[config.mk]
export PLATFORM = asap7
export DESIGN_NAME = instr_fetch
export DESIGN_NICKNAME = d
export VERILOG_FILES = /design/src/rtl/instr_fetch.sv
export SDC_FILE = /design/constraint.sdc
export NUM_CORES = 1
export LEC_CHECK = 0
export BUFFER_PORTS_ARGS = -buffer_cell BUFx2_ASAP7_75t_R
export CAP_MARGIN = 20
export CORE_MARGIN = 2
export CORE_UTILIZATION = 60
export CORNER = WC
export CTS_CLUSTER_DIAMETER = 40
export CTS_CLUSTER_SIZE = 40
export DETAILED_ROUTE_END_ITERATION = 16
export PLACE_DENSITY_LB_ADDON = 0.05
export SYNTH_ARGS = -nofsm -noshare
export SYNTH_HDL_FRONTEND = slang
export SYNTH_SLANG_ARGS = --single-unit
[constraint.sdc]
# times in ps, capacitances in fF
create_clock -name clk -period 1540 [get_ports clk]
set_input_delay 77 -clock clk [delete_from_list [all_inputs] [get_ports clk]]
set_output_delay 77 -clock clk [all_outputs]
set_load 5 [all_outputs]
[src/rtl/instr_fetch.sv]
// instr_fetch: owns the PC and fetches one word at a time over req/gnt/rvalid. Optional misaligned-branch trap: FETCH_MISALIGN_TRAP_EN.
// Latency: 3 cycles minimum per instruction (REQ with gnt, WAIT with rvalid, HOLD with ready).
// Backpressure: Instr/pc_o are held until instr_ready; memory gnt and rvalid may each be delayed indefinitely.
module instr_fetch #(
   parameter logic [31:0] RESET_PC = 32'h0000_0000,
   parameter logic [31:0] PC_STEP  = 32'd4
) (
   input  logic        clk,
   input  logic        rst_n,
   output logic        imem_req,
   output logic [31:0] imem_addr,
   input  logic        imem_gnt,
   input  logic        imem_rvalid,
   input  logic [31:0] imem_rdata,
   output logic [31:0] Instr,
   output logic [31:0] pc_o,
   output logic        instr_valid,
   input  logic        instr_ready,
   input  logic        PCsrc,
   input  logic [31:0] ImmOp,
   output logic        fetch_err
);

   typedef enum logic [1:0] {
      S_REQ  = 2'd0,
      S_WAIT = 2'd1,
      S_HOLD = 2'd2,
      S_ERR  = 2'd3
   } state_t;

`ifdef FETCH_MISALIGN_TRAP_EN
   // A misaligned reset PC never raises a request; it is trapped on the first cycle.
   localparam logic REQ_RST = (RESET_PC[1:0] == 2'b00);
`else
   localparam logic REQ_RST = 1'b1;
`endif

   state_t      state_q, state_d;
   logic [31:0] fetch_pc_q, fetch_pc_d;
   logic [31:0] instr_q, instr_d;
   logic [31:0] pc_q, pc_d;
   logic        valid_q, valid_d;
   logic        req_q, req_d;
   logic [31:0] next_pc;

   assign next_pc = pc_q + (PCsrc ? ImmOp : PC_STEP);

`ifdef FETCH_MISALIGN_TRAP_EN
   logic err_q, err_d;
`endif

   always_comb begin
      state_d    = state_q;
      fetch_pc_d = fetch_pc_q;
      instr_d    = instr_q;
      pc_d       = pc_q;
      valid_d    = valid_q;
      req_d      = req_q;
`ifdef FETCH_MISALIGN_TRAP_EN
      err_d      = err_q;
`endif
      case (state_q)
         S_REQ: begin
`ifdef FETCH_MISALIGN_TRAP_EN
            if (fetch_pc_q[1:0] != 2'b00) begin
               state_d = S_ERR;
               req_d   = 1'b0;
               err_d   = 1'b1;
            end else
`endif
            if (imem_gnt) begin
               state_d = S_WAIT;
               req_d   = 1'b0;
            end
         end
         S_WAIT: begin
            if (imem_rvalid) begin
               instr_d = imem_rdata;
               pc_d    = fetch_pc_q;
               valid_d = 1'b1;
               state_d = S_HOLD;
            end
         end
         S_HOLD: begin
            if (instr_ready) begin
               valid_d    = 1'b0;
               fetch_pc_d = next_pc;
`ifdef FETCH_MISALIGN_TRAP_EN
               if (PCsrc && (next_pc[1:0] != 2'b00)) begin
                  state_d = S_ERR;
                  err_d   = 1'b1;
               end else begin
                  state_d = S_REQ;
                  req_d   = 1'b1;
               end
`else
               state_d = S_REQ;
               req_d   = 1'b1;
`endif
            end
         end
`ifdef FETCH_MISALIGN_TRAP_EN
         S_ERR: begin
            req_d   = 1'b0;
            valid_d = 1'b0;
         end
`endif
         default: begin
            state_d = S_REQ;
            req_d   = 1'b1;
            valid_d = 1'b0;
         end
      endcase
   end

   always_ff @(posedge clk or negedge rst_n) begin
      if (!rst_n) begin
         state_q    <= S_REQ;
         fetch_pc_q <= RESET_PC;
         instr_q    <= 32'h0;
         pc_q       <= 32'h0;
         valid_q    <= 1'b0;
         req_q      <= REQ_RST;
`ifdef FETCH_MISALIGN_TRAP_EN
         err_q      <= 1'b0;
`endif
      end else begin
         state_q    <= state_d;
         fetch_pc_q <= fetch_pc_d;
         instr_q    <= instr_d;
         pc_q       <= pc_d;
         valid_q    <= valid_d;
         req_q      <= req_d;
`ifdef FETCH_MISALIGN_TRAP_EN
         err_q      <= err_d;
`endif
      end
   end

   assign imem_req    = req_q;
   assign imem_addr   = fetch_pc_q;
   assign Instr       = instr_q;
   assign pc_o        = pc_q;
   assign instr_valid = valid_q;
`ifdef FETCH_MISALIGN_TRAP_EN
   assign fetch_err   = err_q;
`else
   assign fetch_err   = 1'b0;
`endif

endmodule

==> results of run 1 <==
[report_power, final]
group,internal [µW],switching [µW],leakage (µW)
Sequential,102,23.1,0.238
Clock,10.7,21.7,0.0250
Combinational,149,164,1.01
[Yosys cell counts (all sizes together)]
| cell type | number |
|---|---|
| OA21 | 59 |
| BUF | 47 |
| FA | 1 |
| AND2 | 154 |
| OR4 | 5 |
| AOI21 | 5 |
| OAI22 | 1 |
| OA211 | 24 |
| NAND3 | 1 |
| OA22 | 2 |
| AND3 | 22 |
| AO222 | 1 |
| AND4 | 4 |
| AO211 | 1 |
| AOI221 | 2 |
| DFFASRHQN | 100 |
| AOI211 | 1 |
| AO21 | 90 |
| NOR2 | 17 |
| MAJ | 10 |
| AO31 | 1 |
| XOR2 | 8 |
| AOI22 | 3 |
| AO22 | 11 |
| OAI21 | 17 |
| OR3 | 12 |
| NOR3 | 1 |
| OA31 | 1 |
| AO221 | 9 |
| XNOR2 | 59 |
| TIEHI | 1 |
| AND5 | 1 |
| OA221 | 1 |
| OR2 | 10 |
| NAND2 | 49 |
| AO32 | 21 |
| INV | 114 |
| TIELO | 1 |
[through the flow]
step	power (µW)	util [%]	cells	setup slack, ps	hold slack, ps
after floorplan	382	-	966	732	34.2
after global placement	439	71.0	1190	753	101
after detailed placement	442	71.0	1190	746	102
after CTS	474	72.1	1206	856	6.59
after global routing	491	72.1	1206	824	4.04
final	472	72.1	1206	836	8.25
[cells by family (layout without fill, tap and decap cells)]
family	count (synthesis)	after routing	synth area share [%]
buffers and inverters	161	303	7.98
XOR/XNOR	67	67	9.73
AND/OR/NAND/NOR	276	276	22.1
AO/OA/AOI/OAI	250	250	24.5
flip-flops	100	100	34.3
other	2	101	0.0791
adder cells (fa/ha/maj)	11	11	1.37
[state kept, by name, summed over array words and instances (netlist names)]
| register | count |
|---|---|
| imem_addr | 32 |
| Instr | 32 |
| instr_valid | 1 |
| state_q | 2 |
| imem_req | 1 |
| pc_o | 32 |
[critical path, cell delays in order]
cell	delay (ps)
BUFx4	81
BUFx2	162
OAI21x1	42
AO32x1	67
OA211x2	64
AO21x1	49
OA211x2	55
OR3x1	56
XOR2x2	56
AO21x1	26
[path summary, 6_finish.rpt]
| kind | from | to | cells after the start |
|---|---|---|---|
| max | PCsrc | imem_addr[22] | 10 |
| max in group asynchronous | rst_n | imem_req | 2 |
| max reg2reg | pc_o[0] | imem_addr[28] | 11 |
| min reg2reg | imem_addr[13] | pc_o[13] | 2 |
| min | rst_n | Instr[4] | 1 |
| min in group clk | instr_ready | state_q[1] | 3 |
[metal layers]
metal  up-vias  routed length [µm]
M1        3240                   -
M2        4609                 934
M3         589                1140
M4          98                 312
M5           0                 110
M6           0                   0
M7           -                   0
[layout make-up]
cell class | instances | share of cell area, %
clock buffer | 10 | 0.770
clock inverter | 6 | 0.770
inverter | 114 | 3.94
multi-input combinational | 604 | 49.5
sequential | 100 | 29.4
tap | 98 | 2.22
tie | 101 | 3.43
timing repair buffer | 173 | 9.89
==> results.cfg, run 1 <==
[synth]
synth_top_area_share_pct = 34.3
syn_area_um2 = 111
ys_warn_count = 1
yosysSeqAreaShare_pct = 34.3
synth_top_area_cell = DFFASRHQNx1
yosys.cell_types.count = 46
synth.avg_cell_area_um2 = 0.128
ys_seq_elements = 100
netlist_top_cells_area = DFFASRHQNx1 (34%), AND2x2 (12%), XNOR2x2 (8.4%)
synthCells = 867

[cts]
cts_sinks = 100
cts_setup_buffers = 0
clk_path_buf_depth = 2
cts-root-buf = BUFx4
cts_tree = done
numCtsBuffers = 9
clock_latency_ps = 100
holdBufCountCts = 0
htreeDepth = 3
cts.repair.resized = 0
path_clk_slew_ps = 47

[global_route]
grt_first_pass_wirelength_um = 3860
m2_usage_pct = 22.6
grt_use_m3_pct = 18.4
grt_pass1_vias = 7541
grt.overflow.total = 0
grtUsagem4_pct = 3.20
grt_max_degree = 71
grt.total_usage_pct = 9.61
grt_busiest_layer = M2

[worst_setup_path]
r2r_setup_slack_ps = 905
path_max_fanout = 55
worst_setup_path_end_kind = flip-flop
cp.arrival_ps = 774
start_kind = input pin
path_class = input pin to flip-flop
worstPathRequired_ps = 1610

[cells_and_area]
nNetsFinal = 1174
syn2layout_area_growth_pct = 16.4
regArea_um2 = 37.9
stdcell_area_um2 = 129
diodes = 0
n_fill_cell = 1057
final_common_cell = BUFx2
mostFrequentLayoutCells = BUFx2 (170), AND2x2 (154), INVx1 (109), DFFASRHQNx1 (100), TIEHIx1 (100)
drive_gt1_share_pct = 47.6
multiInputGateArea_um2 = 63.8

[timing]
fmax_mhz = 1420
finalCriticalPeriod_ps = 704
hold_viol_final = 0
setup_viol = 0
setup_tns_ps = 0
final_max_slew_viol_count = 0
rsz0062_at_grt = false
worst_pin_slew_ps = 274
finalCritPeriodShare_pct = 45.7
slew_headroom_pct = 14.5
fin_worst_skew_ps = 9.06

[floorplanning]
die_w_um = 17.6
start_util_pct = 61.9
die_area_um2 = 309
core_um2 = 179
io_pins = 169
rows = 49
die_h_um = 17.6

[route]
via_per_inst = 7.08
wl_um = 2500
wl_per_cell_um = 2.07
drtIter0Drc = 189
vias = 8536
dr.pass1.iters = 6
postRouteAntennaNets = 0
drc = 0

[worst_hold_path]
min_path_type = input pin to asynchronous set/reset pin

[place]
place_hpwl_um = 1930
gp_congestion = 0.570
io_buffers = 167
dpl_cell_area_um2 = 127

[power]
leakagePower_uw = 1.27
ir_drop_mv = 0.919
power_density_nw_per_um2 = 3670

[run]
cap_violations = 0

[run_status]
status = finished, final reports clean
Power figures use the tool's default switching activity.
==> run 2: changes to the inputs <==
ABC_AREA = 1   (was unset)
CORE_UTILIZATION = 58   (was 60)
clock period = 720 ps   (was 1540 ps; I/O delays follow)
==> run 2 against run 1 <==
Non-clock buffer count up 69. Setup slack worse by 660 ps. Hold slack worse by 3.6 ps. Via count up 8.3%. Synthesized cell count up 13%. Clock skew up 0.22 ps. Sequential share of layout area down 3.3 points. Global-route usage up 0.32 points. Critical path depth up 1. Cell count up 17%.
==> results.cfg, run 2 <==
[cells_and_area]
syn2layout_area_growth_pct = 20.3
mostFrequentLayoutCells = BUFx2 (237), INVx1 (176), NOR2x1 (127), DFFASRHQNx1 (100), TIEHIx1 (100)
n_fill_cell = 1127
final_common_cell = BUFx2
nNetsFinal = 1369
drive_gt1_share_pct = 31.0
stdcell_area_um2 = 145
diodes = 0

[worst_setup_path]
r2r_end = imem_addr[24]
crit_chain = NOR2x1 > INVx1 > FAx1 > OAI21x1 > AOI21x1 > AOI21x1 > NOR2x1 > INVx1 > NAND3x1 > NAND2x1 > AOI21x1
reg2reg_from = pc_o[0]
path_max_fanout = 5
cp.arrival_ps = 621
path_class = flip-flop to flip-flop
start_kind = flip-flop
reg2reg_depth = 11
cpMaxStageDelayCell = DFFASRHQNx1
worst_setup_path_end_kind = flip-flop
worst_path_most_repeated_cell = AOI21x1
r2r_setup_slack_ps = 172
cp_slowest_stage_delay_ps = 134
worstPathRequired_ps = 793

[route]
wl_per_cell_um = 2.00
drc = 0
vias = 9246
dr.pass1.iters = 4
wl_um = 2810
drtIter0Drc = 161
via_per_inst = 6.57
postRouteAntennaNets = 0

[global_route]
grt.overflow.total = 0
grt_first_pass_wirelength_um = 4420
grt.total_usage_pct = 9.93
grt_pass1_vias = 8543
grt_max_degree = 65

[timing]
setup_tns_ps = 0
fmax_mhz = 1830
setup_viol = 0
layout_setup_ws_ps = 172
hold_viol_final = 0
finalCritPeriodShare_pct = 76.1
finalCriticalPeriod_ps = 548
worst_pin_slew_ps = 249
final_max_slew_viol_count = 0
slew_headroom_pct = 22.1
fin_worst_skew_ps = 9.28
rsz0062_at_grt = false

[synth]
synth_top_area_share_pct = 31.4
yosysMostFrequentCell = INVx1
synth-main-ff-cell = DFFASRHQNx1
synth.avg_cell_area_um2 = 0.124
syn_area_um2 = 121
synth_top_area_cell = DFFASRHQNx1
ys_async_sr_fraction_pct = 100
yosys.cell_types.count = 29
ys_seq_elements = 100
netlist_top_cells_area = DFFASRHQNx1 (31%), NOR2x1 (9.2%), XOR2x2 (9.0%)
netlist_top_cells_count = INVx1 (178), NOR2x1 (127), DFFASRHQNx1 (100)
ys_warn_count = 1
synthCells = 976
yosysSeqAreaShare_pct = 31.4

[place]
dpl_cell_area_um2 = 138
place_hpwl_um = 2230
dp_slack_ps = 144
io_buffers = 167
gp_congestion = 0.585

[cts]
clock_latency_ps = 104
holdBufCountCts = 69
cts_setup_buffers = 0
numCtsBuffers = 9
htreeDepth = 3
cts.repair.resized = 0
cts_sinks = 100
cts_tree = done
path_clk_slew_ps = 50
clk_path_buf_depth = 2
cts-root-buf = BUFx4

[worst_hold_path]
min_path_type = input pin to asynchronous set/reset pin

[floorplanning]
die_w_um = 18.4
rows = 52
die_h_um = 18.4
die_area_um2 = 339
start_util_pct = 59.8
io_pins = 169
core_um2 = 202

[power]
leakagePower_uw = 1.40
ir_drop_mv = 2.04
power_density_nw_per_um2 = 6790

[run_status]
status = finished, final reports clean

[run]
cap_violations = 0
[run 2: layout make-up]
cell class / instances / area [µm²] / share of cell area, %
tie: 101 / 4.42 / 3.04
clock buffer: 10 / 0.991 / 0.683
multi-input combinational: 660 / 71.7 / 49.4
clock inverter: 6 / 1.08 / 0.744
sequential: 100 / 37.9 / 26.1
tap: 104 / 3.03 / 2.09
timing repair buffer: 242 / 17.8 / 12.3
inverter: 184 / 8.16 / 5.63
[run 2: worst max path at each step]
| stage | startpoint | endpoint |
|---|---|---|
| after global placement | PCsrc | imem_addr[25] |
| after detailed placement | PCsrc | imem_addr[15] |
| after global routing | pc_o[0] | imem_addr[24] |
| final | pc_o[0] | imem_addr[24] |
| after CTS | pc_o[0] | imem_addr[24] |
| after floorplan | pc_o[20] | imem_addr[26] |
[run 2: per-layer routing]
layer | GRT usage (%) | vias up | routed length (µm)
M1 | - | 3568 | -
M2 | 21.2 | 4971 | 991
M3 | 19.7 | 603 | 1340
M4 | 5.06 | 100 | 366
M5 | 2.72 | 4 | 110
M6 | 0 | 0 | 0
M7 | 0 | - | 0
[run 2: cells by family after synthesis]
logic type / synth area share [%]
adder cells (fa/ha/maj): 0.169
other: 0.0725
AO/OA/AOI/OAI: 22.7
buffers and inverters: 9.10
flip-flops: 31.4
XOR/XNOR: 9.04
AND/OR/NAND/NOR: 27.5
[run 2: where the power goes]
| part | leakage (µW) | internal [µW] | switching, µW |
|---|---|---|---|
| Combinational | 1.14 | 249 | 397 |
| Sequential | 0.227 | 213 | 50.7 |
| Clock | 0.0274 | 23.8 | 50.1 |
[run 2: worst max-delay path, delay by kind of cell, from the launching register on]
| kind | cells | cell delay [ps] |
|---|---|---|
| AOI/OAI and AO/OA | 4 | 161 |
| adders and majority gates | 1 | 55 |
| buffers and inverters | 2 | 53 |
| DFF | 1 | 134 |
| and+or+nand+nor | 4 | 115 |
[run 2: per-stage QoR]
step | utilization, % | power, µW | cells | hold WS (ps)
6_report | 71.9 | 985 | 1407 | 4.62
5_1_grt | 71.9 | 1020 | 1407 | 4.34
4_1_cts | 71.9 | 988 | 1407 | 1.53
3_5_place_dp | 68.4 | 910 | 1322 | 82.4
3_3_place_gp | 68.4 | 907 | 1322 | 81.6
2_1_floorplan | - | 785 | 1075 | -6.84
==> run 3: changes to the inputs <==
ABC_AREA = 0   (was 1)
CORE_UTILIZATION = 52   (was 58)
clock period = 500 ps   (was 720 ps; I/O delays follow)
==> run 3 against run 2 <==
The run now ends with setup timing unresolved. First-iteration DRC count grew 14%. Routed wire length rose by 0.71%. Die area rose by 1.8%. Sequential share of layout area shrank 0.60 points. Global-route usage fell by 0.29 points. Critical path depth unchanged.
==> results.cfg, run 3 (synthesized netlist as in run 1, its figures left out) <==
[timing]
finalCritPeriodShare_pct = 119
final_max_slew_viol_count = 0
finalCriticalPeriod_ps = 597
rsz0062_at_grt = true
holdWs_ps = 7.99
fin_worst_skew_ps = 12.6
hold_viol_final = 0
worst_pin_slew_ps = 131
fmax_mhz = 1670
slew_headroom_pct = 59.2
setup_viol = 24
layout_setup_ws_ps = -97.2

[worst_setup_path]
worstPathRequired_ps = 577
r2r_end = imem_addr[28]
path_class = flip-flop to flip-flop
path_max_fanout = 3
crit_chain = OR3x1 > FAx1 > INVx1 > OA21x2 > AOI221x1 > AO211x2 > AOI221x1 > OA31x2 > OA21x2 > XNOR2x2 > AO21x1
start_kind = flip-flop
r2r_setup_slack_ps = -97
cpMaxStageDelayCell = DFFASRHQNx1
worst_setup_path_end_kind = flip-flop
crit_path_end = imem_addr[28]
reg2reg_depth = 11
reg2reg_from = pc_o[0]
cp_slowest_stage_delay_ps = 102
cp.arrival_ps = 674
startpoint = pc_o[0]

[cells_and_area]
diodes = 0
mostFrequentLayoutCells = BUFx2 (363), AND2x2 (154), DFFASRHQNx1 (100), TIEHIx1 (100), INVx1 (100)
nNetsFinal = 1414
final_common_cell = BUFx2
drive_gt1_share_pct = 57.8
syn2layout_area_growth_pct = 34.3
final_cells = 1454

[floorplanning]
io_pins = 169
die_area_um2 = 345
core_um2 = 208
rows = 53
die_w_um = 18.6
start_util_pct = 53.2
die_h_um = 18.6

[route]
wl_per_cell_um = 1.94
dr.pass1.iters = 4
wl_m3_um = 1280
vias = 9616
postRouteAntennaNets = 0
m2_length_um = 1130
drc = 0
wl_um = 2830
drtIter0Drc = 183
dr_wl_m4_um = 302
via_per_inst = 6.61

[global_route]
grt_pass1_vias = 8566
grt.overflow.total = 0
grt_first_pass_wirelength_um = 4340
grt.total_usage_pct = 9.64
grt_max_degree = 56

[cts]
cts-root-buf = BUFx4
clock_latency_ps = 104
cts_sinks = 100
cts_tree = done
htreeDepth = 3
path_clk_slew_ps = 52
numCtsBuffers = 9
clk_path_buf_depth = 2

[place]
gp_congestion = 0.571
dp_slack_ps = -101
io_buffers = 167
dp_cells = 1352
place_hpwl_um = 2120

[run_status]
violations = setup timing
status = complete, but fails checks

[power]
switching_share_pct = 43.0
leakagePower_uw = 1.58
clock_power_share_pct = 7.1
power_frac_seq_pct = 23.3
intPower_uw = 919
ir_drop_mv = 3.58
power_density_nw_per_um2 = 10900
combPwrFrac_pct = 69.6
switchingPower_uw = 695

[run]
cap_violations = 0

[worst_hold_path]
min_path_type = input pin to flip-flop
-- run 3: per-layer routing --
layer	up-vias	track usage [%]	share of wire, %
M7	-	0	0
M6	0	0	0
M5	0	2.74	4.1
M4	94	2.76	11
M3	610	18.4	45
M2	5193	23.2	40
M1	3719	-	-
-- run 3: how the worst min path moves through the flow --
stage | from | to | slack [ps] | cells after the start
4_1_cts | imem_rvalid | pc_o[31] | 4 | 3
3_3_place_gp | instr_ready | state_q[1] | 68 | 3
5_1_grt | imem_rvalid | pc_o[31] | 5 | 3
2_1_floorplan | rst_n | imem_req | -18 | 0
6_report | ImmOp[0] | imem_addr[0] | 8 | 4
3_5_place_dp | imem_gnt | state_q[0] | 68 | 2
-- run 3: timing repair --
item / 4_1_cts / 5_1_grt
endpoints found under the setup margin: 24 / 25
pin swaps: 33 / 15
hold endpoints to repair: 96 / 0
hold buffers: 76 / 0
setup buffers: 9 / 4
-- run 3: cell type report --
type	instances	area, µm²
tie	101	4.42
tap	106	3.09
multi-input combinational	604	63.9
timing repair buffer	413	31.7
clock buffer	9	0.919
clock inverter	7	1.34
inverter	114	5.26
fill	1152	59.4
sequential	100	37.9
-- run 3: metrics by stage --
stage	setup TNS (ps)	utilization (%)	instance area [µm²]	power (µW)
2_1_floorplan	-1332	-	116	1180
6_report	-1546	71.4	149	1620
3_3_place_gp	-1401	67.1	140	1470
4_1_cts	-1520	71.4	148	1620
5_1_grt	-1869	71.4	149	1680
3_5_place_dp	-1499	67.1	140	1480
-- run 3: power by group through the flow --
stage	Sequential [µW]	Clock, µW	Combinational [µW]
5_1_grt	383	121	1170
2_1_floorplan	385	0	795
3_5_place_dp	383	0	1100
3_3_place_gp	382	0	1090
6_report	377	114	1120
4_1_cts	376	115	1120
-- run 3: critical path: cells and delay by family, from the launching register on --
kind	cells	cell delay (ps)
compound gates	7	290
simple gates	1	58
xor+xnor	1	42
flops	1	102
fa+ha+maj	1	45
buf+inv	1	35
